### config.mk
export PLATFORM = asap7
export DESIGN_NAME = quadra_coef_loader
export DESIGN_NICKNAME = d
export VERILOG_FILES = /design/src/rtl/quadra_pkg.sv /design/src/rtl/coef_table.sv /design/src/rtl/quadra_coef_loader.sv
export SDC_FILE = /design/constraint.sdc
export NUM_CORES = 2
export LEC_CHECK = 0
export ABC_AREA = 0
export BUFFER_PORTS_ARGS = -buffer_cell BUFx2_ASAP7_75t_R
export CORE_MARGIN = 2
export CORE_UTILIZATION = 45
export CORNER = BC
export CTS_BUF_LIST = BUFx16f_ASAP7_75t_R
export DETAILED_ROUTE_END_ITERATION = 12
export PLACE_DENSITY = 0.64
export SLEW_MARGIN = 30
export SYNTH_ARGS = -nofsm -noshare
export SYNTH_HDL_FRONTEND = slang
export SYNTH_SLANG_ARGS = --single-unit
### constraint.sdc
# times in ps, capacitances in fF
create_clock -name clk -period 635 [get_ports clk]
set_input_delay 127 -clock clk [delete_from_list [all_inputs] [get_ports clk]]
set_output_delay 127 -clock clk [all_outputs]
set_load 0.5 [all_outputs]
### src/rtl/quadra_pkg.sv
`default_nettype none
// ============================================================================
//  Module      : quadra_pkg
//  Description : Shared widths, coefficient types and loader state encoding
//                for the quadratic-evaluator coefficient loader.
//  Revision    : 1.0  initial release
// ============================================================================
package quadra_pkg;

    // Default geometry. The top exposes these as overridable parameters.
    localparam int DEF_X1_W   = 6;
    localparam int DEF_A_W    = 16;
    localparam int DEF_B_W    = 16;
    localparam int DEF_C_W    = 24;
    localparam int DEF_WORD_W = 32;

    typedef logic [DEF_A_W-1:0]  coef_a_t;
    typedef logic [DEF_B_W-1:0]  coef_b_t;
    typedef logic [DEF_C_W-1:0]  coef_c_t;
    typedef logic [DEF_X1_W-1:0] seg_t;

    // Loader session states.
    typedef enum logic [2:0] {
        ST_IDLE = 3'd0,
        ST_LD_A = 3'd1,
        ST_LD_B = 3'd2,
        ST_LD_C = 3'd3,
        ST_CHK  = 3'd4
    } ld_state_e;

    // Which coefficient field of a table entry a write targets.
    typedef enum logic [1:0] {
        FLD_A = 2'd0,
        FLD_B = 2'd1,
        FLD_C = 2'd2
    } field_e;

endpackage
`default_nettype wire

### src/rtl/coef_table.sv
`default_nettype none
// ============================================================================
//  Module      : coef_table
//  Description : N x (a,b,c) coefficient register array. One write port that
//                updates a single field of one entry per cycle, and one fully
//                combinational read port. Storage is intentionally not reset.
//  Ports       : clk                       clock
//                wr_en/wr_field/wr_seg     write strobe, field select, entry
//                wr_a/wr_b/wr_c            write data per field
//                rd_x1                     read entry index
//                rd_a/rd_b/rd_c            read data (combinational)
//  Revision    : 1.0  initial release
// ============================================================================
module coef_table
    import quadra_pkg::*;
#(
    parameter int X1_W = DEF_X1_W,
    parameter int A_W  = DEF_A_W,
    parameter int B_W  = DEF_B_W,
    parameter int C_W  = DEF_C_W
) (
    input  logic            clk,
    input  logic            wr_en,
    input  field_e          wr_field,
    input  logic [X1_W-1:0] wr_seg,
    input  logic [A_W-1:0]  wr_a,
    input  logic [B_W-1:0]  wr_b,
    input  logic [C_W-1:0]  wr_c,
    input  logic [X1_W-1:0] rd_x1,
    output logic [A_W-1:0]  rd_a,
    output logic [B_W-1:0]  rd_b,
    output logic [C_W-1:0]  rd_c
);

    localparam int N = 2 ** X1_W;

    logic [A_W-1:0] a_mem [N];
    logic [B_W-1:0] b_mem [N];
    logic [C_W-1:0] c_mem [N];

    always_ff @(posedge clk) begin
        if (wr_en) begin
            case (wr_field)
                FLD_A:   a_mem[wr_seg] <= wr_a;
                FLD_B:   b_mem[wr_seg] <= wr_b;
                FLD_C:   c_mem[wr_seg] <= wr_c;
                default: ;
            endcase
        end
    end

    assign rd_a = a_mem[rd_x1];
    assign rd_b = b_mem[rd_x1];
    assign rd_c = c_mem[rd_x1];

endmodule
`default_nettype wire

### src/rtl/quadra_coef_loader.sv
`default_nettype none
// ============================================================================
//  Module      : quadra_coef_loader
//  Description : Writer side of the quadratic-evaluator coefficient table.
//                Accepts a valid/ready word stream of N (a,b,c) triples
//                followed by an XOR checksum word, fills the table and raises
//                table_valid only when the checksum matches.
//  Ports       : clk, rst_n                clock, async active-low reset
//                start, abort              session control
//                in_valid/in_ready/in_data word stream
//                busy, done, err           session status
//                table_valid               table holds a verified set
//                rd_x1 -> rd_a/rd_b/rd_c   combinational table read
//  Revision    : 1.0  initial release
// ============================================================================
module quadra_coef_loader
    import quadra_pkg::*;
#(
    parameter int X1_W   = DEF_X1_W,
    parameter int A_W    = DEF_A_W,
    parameter int B_W    = DEF_B_W,
    parameter int C_W    = DEF_C_W,
    parameter int WORD_W = DEF_WORD_W
) (
    input  logic              clk,
    input  logic              rst_n,
    input  logic              start,
    input  logic              abort,
    input  logic              in_valid,
    output logic              in_ready,
    input  logic [WORD_W-1:0] in_data,
    output logic              busy,
    output logic              done,
    output logic              err,
    output logic              table_valid,
    input  logic [X1_W-1:0]   rd_x1,
    output logic [A_W-1:0]    rd_a,
    output logic [B_W-1:0]    rd_b,
    output logic [C_W-1:0]    rd_c
);

    localparam int MAX_COEF_W = (A_W > B_W) ? ((A_W > C_W) ? A_W : C_W)
                                            : ((B_W > C_W) ? B_W : C_W);
    localparam logic [X1_W-1:0] SEG_LAST = '1;

    generate
        if (WORD_W < MAX_COEF_W) begin : g_word_w_check
            $error("quadra_coef_loader: WORD_W narrower than widest coefficient");
        end
    endgenerate

    ld_state_e         state_q,       state_d;
    logic [X1_W-1:0]   seg_cnt_q,     seg_cnt_d;
    logic [WORD_W-1:0] chk_q,         chk_d;
    logic              err_q,         err_d;
    logic              done_q,        done_d;
    logic              table_valid_q, table_valid_d;

    logic   wr_en;
    field_e wr_field;
    logic   xfer;

    // Every non-IDLE state consumes exactly one word per transfer, so ready
    // is simply "session active".
    assign in_ready = (state_q != ST_IDLE);
    assign busy     = (state_q != ST_IDLE);
    assign xfer     = in_valid & in_ready;

    always_comb begin
        state_d       = state_q;
        seg_cnt_d     = seg_cnt_q;
        chk_d         = chk_q;
        err_d         = err_q;
        done_d        = 1'b0;
        table_valid_d = table_valid_q;
        wr_en         = 1'b0;
        wr_field      = FLD_A;

        if (abort && state_q != ST_IDLE) begin
            // Abort wins over any transfer in the same cycle: nothing written.
            state_d       = ST_IDLE;
            table_valid_d = 1'b0;
        end else begin
            case (state_q)
                ST_IDLE: begin
                    if (start && !abort) begin
                        state_d       = ST_LD_A;
                        seg_cnt_d     = '0;
                        chk_d         = '0;
                        err_d         = 1'b0;
                        table_valid_d = 1'b0;
                    end
                end
                ST_LD_A: begin
                    if (xfer) begin
                        wr_en    = 1'b1;
                        wr_field = FLD_A;
                        chk_d    = chk_q ^ in_data;
                        state_d  = ST_LD_B;
                    end
                end
                ST_LD_B: begin
                    if (xfer) begin
                        wr_en    = 1'b1;
                        wr_field = FLD_B;
                        chk_d    = chk_q ^ in_data;
                        state_d  = ST_LD_C;
                    end
                end
                ST_LD_C: begin
                    if (xfer) begin
                        wr_en    = 1'b1;
                        wr_field = FLD_C;
                        chk_d    = chk_q ^ in_data;
                        if (seg_cnt_q == SEG_LAST) begin
                            state_d = ST_CHK;
                        end else begin
                            seg_cnt_d = seg_cnt_q + 1'b1;
                            state_d   = ST_LD_A;
                        end
                    end
                end
                ST_CHK: begin
                    if (xfer) begin
                        state_d = ST_IDLE;
                        if (chk_q == in_data) begin
                            table_valid_d = 1'b1;
                            done_d        = 1'b1;
                        end else begin
                            err_d         = 1'b1;
                            table_valid_d = 1'b0;
                        end
                    end
                end
                default: begin
                    state_d = ST_IDLE;
                end
            endcase
        end
    end

    always_ff @(posedge clk or negedge rst_n) begin
        if (!rst_n) begin
            state_q       <= ST_IDLE;
            seg_cnt_q     <= '0;
            chk_q         <= '0;
            err_q         <= 1'b0;
            done_q        <= 1'b0;
            table_valid_q <= 1'b0;
        end else begin
            state_q       <= state_d;
            seg_cnt_q     <= seg_cnt_d;
            chk_q         <= chk_d;
            err_q         <= err_d;
            done_q        <= done_d;
            table_valid_q <= table_valid_d;
        end
    end

    assign done        = done_q;
    assign err         = err_q;
    assign table_valid = table_valid_q;

    coef_table #(
        .X1_W (X1_W),
        .A_W  (A_W),
        .B_W  (B_W),
        .C_W  (C_W)
    ) u_coef_table (
        .clk      (clk),
        .wr_en    (wr_en),
        .wr_field (wr_field),
        .wr_seg   (seg_cnt_q),
        .wr_a     (in_data[A_W-1:0]),
        .wr_b     (in_data[B_W-1:0]),
        .wr_c     (in_data[C_W-1:0]),
        .rd_x1    (rd_x1),
        .rd_a     (rd_a),
        .rd_b     (rd_b),
        .rd_c     (rd_c)
    );

endmodule
`default_nettype wire

==> results.py <==
metrics = {
    "cts": {
        "numCtsBuffers": 190,
        "post-cts-setup-buffers": 0,
        "clock-sinks": 3628,
        "clock_path_buffers": 4,
        "clkTransAtPathRegs_ps": 14,
        "cts_tree": "built",
        "clock_latency_ps": 100,
        "root_buffer": "BUFx16f",
        "h-tree-depth": 4,
    },
    "critical_path": {
        "reg2reg_depth": 8,
        "arrival_ps": 517,
        "crit_type": "in2out",
        "end_kind": "primary output",
        "crit_path_max_fanout": 90,
        "cp-start-kind": "input port",
        "required_ps": 508,
        "r2r_slack_ps": 217,
    },
    "power": {
        "p_seq_frac": 0.530,
        "p_switching_w": 0.00436,
        "clkPwrFrac": 0.366,
        "p_sw_frac": 0.256,
        "power_frac_comb": 0.104,
        "ir_worst_vdd_mv": 3.89,
        "p_leak_nw": 1630,
        "power_density_nw_per_um2": 6900,
        "internal_power_w": 0.0127,
    },
    "sta": {
        "finalSetupViolations": 1,
        "post-route-period-util": 1.01,
        "clock_skew_ps": 12.1,
        "rsz0062_at_grt": "no",
        "finalHoldViolCount": 0,
        "fin_tns_setup_ps": -8.74,
        "period_minus_slack_ps": 644,
        "relSlewSlack": 0.261,
        "setup_ws_ps": -8.74,
        "slew_viol_final": 0,
        "tightest_slew_ps": 237,
        "fmax_ghz": 1.55,
    },
    "die": {
        "die_width_um": 77.6,
        "die_h_um": 77.6,
        "ioPinCount": 104,
        "die_area_um2": 6030,
        "core_um2": 5400,
        "initial_utilization": 0.452,
        "rows": 272,
    },
    "worst_hold_path": {
        "hold_depth": 1,
        "min_path_type": "reg2reg",
    },
    "synthesis": {
        "netlist_area_um2": 2440,
        "synthArstFlopShare": 0.0121,
        "syn_inst": 19000,
        "synth.most_common_cell": "DFFHQNx1",
        "yosysSeqAreaShare": 0.435,
        "yosys.cell_types.count": 44,
        "ys_warn_count": 1,
        "netlist.area_leader.share": 0.428,
        "yosysTopAreaCell": "DFFHQNx1",
        "syn_avg_cell_area_um2": 0.128,
        "ys.flop_type": "DFFHQNx1",
        "synth_seq_cells": 3628,
        "yosys-top-cells-count": "DFFHQNx1, NOR2x1, AO21x1",
        "synth_area_leaders": "DFFHQNx1, NOR2x1, AO21x1",
    },
    "placed_design": {
        "numPortBuffers": 103,
        "hpwl_um": 39700,
        "place_ws_ps": -0.824,
        "place.gp.congestion": 0.579,
        "place_area_um2": 2380,
    },
    "drt": {
        "wl_per_cell_um": 3.37,
        "vias": 166000,
        "drc_errors": 0,
        "first_pass_iters": 5,
        "postRouteAntennaNets": 0,
        "routed_wl_um": 64300,
        "drt-initial-drc-count": 4379,
        "routed_via_density": 8.70,
    },
    "global_route": {
        "grt_pass1_vias": 137000,
        "grt_max_degree": 91,
        "grt.total_usage": 0.122,
        "grt_overflow": 0,
        "grt_pass1_wl_um": 90200,
    },
    "run_status": {
        "failed_checks": "setup timing",
        "status": "finished with violations",
    },
    "cells_and_area": {
        "diodes": 0,
        "finalNetCount": 18100,
        "fin_area_um2": 2470,
        "drive_gt1_frac": 0.215,
        "area_growth_pct": 1.18,
    },
    "job": {
        "cap_violations": 0,
    },
}
## path summary, 6_finish.rpt
check,from,endpoint
max reg2reg,state_q[0],u_coef_table.c_mem[42][16]
min,u_coef_table.c_mem[27][9],u_coef_table.c_mem[27][9]
max in group asynchronous,rst_n,seg_cnt_q[0]
min reg2reg,u_coef_table.c_mem[27][9],u_coef_table.c_mem[27][9]
max,rd_x1[0],rd_c[18]
min in group asynchronous,rst_n,chk_q[31]
## state kept, by name (all words and copies together), names as in the netlist
register / flops
u_coef_table.c_mem: 1536
table_valid: 1
err: 1
seg_cnt_q: 6
u_coef_table.b_mem: 1024
chk_q: 32
done: 1
state_q: 3
u_coef_table.a_mem: 1024
## through the flow
| step | hold slack [ps] | power [W] | util | std cells |
|---|---|---|---|---|
| 6_report | 36.4 | 0.0170 | 0.457 | 19100 |
| 5_1_grt | 29.9 | 0.0173 | 0.457 | 19100 |
| 4_1_cts | 12.2 | 0.0170 | 0.455 | 19000 |
| 3_5_place_dp | 36.4 | 0.0111 | 0.441 | 18700 |
| 3_3_place_gp | 36.2 | 0.0111 | 0.440 | 18700 |
| 2_1_floorplan | 35.1 | 0.0107 | - | 19100 |
## cell families after synthesis
kind of cell / count (synthesis) / share of synthesized area
AOI/OAI and AO/OA: 5997 / 0.249
and+or+nand+nor: 6273 / 0.229
buffers and inverters: 3089 / 0.0847
DFF: 3628 / 0.435
other: 1 / 0.0000179
xor gates and xnor gates: 33 / 0.00217
## cell type report
type | count | area, um^2
tie cells | 44 | 1.92
flip-flops and latches | 3628 | 1060
clock inverters | 146 | 12.0
repair inverters | 1 | 0.117
fillers | 26100 | 2930
clock buffers | 201 | 64.5
well taps | 818 | 23.9
inverters | 1220 | 53.9
multi-input cells | 12300 | 1170
repair buffers | 715 | 78.6
## timing repair
| action | CTS | global route |
|---|---|---|
| setup endpoints to repair | 1 | 29 |
| hold buffers | 0 | 0 |
| gates cloned | 0 | 1 |
| gates resized for setup | 1 | 9 |
## placed cells by master (no fill, tap or decap), types with 83 or more instances in the layout
cell type  count
AO21x2       489
NOR2x1      3483
AO21x1      3388
BUFx6f       176
BUFx16f      220
OR2x2        251
DFFHQNx1    3584
OAI21x1       96
OA211x2     1432
AND2x2       347
NAND2x1     1475
AND3x1       271
AOI211x1     198
BUFx2         83
BUFx3        401
OA21x2       173
INVx1       1247
OR4x1        296
## worst max-delay path, stage by stage
cell     delay, ps
BUFx8           16
BUFx16f         21
BUFx6f          44
OA211x2         58
OA21x2          19
OR4x1           25
AO21x1          25
OA211x2         36
BUFx2           15
## layer usage
layer | routed length (um) | GRT usage | up-vias
M5 | 879 | 0.0115 | 8
M4 | 7350 | 0.0297 | 570
M7 | 1 | 0 | -
M6 | 12 | 0 | 2
M1 | - | - | 61500
M2 | 25700 | 0.304 | 94200
M3 | 30400 | 0.245 | 9745
## power by group through the flow
stage / Combinational (W) / Sequential, W / Clock, W
6_report: 0.00177 / 0.00903 / 0.00624
5_1_grt: 0.00183 / 0.00903 / 0.00648
4_1_cts: 0.00174 / 0.00904 / 0.00624
3_5_place_dp: 0.00174 / 0.00934 / 0
3_3_place_gp: 0.00174 / 0.00934 / 0
2_1_floorplan: 0.00140 / 0.00933 / 0
Power figures use the tool's default switching activity.
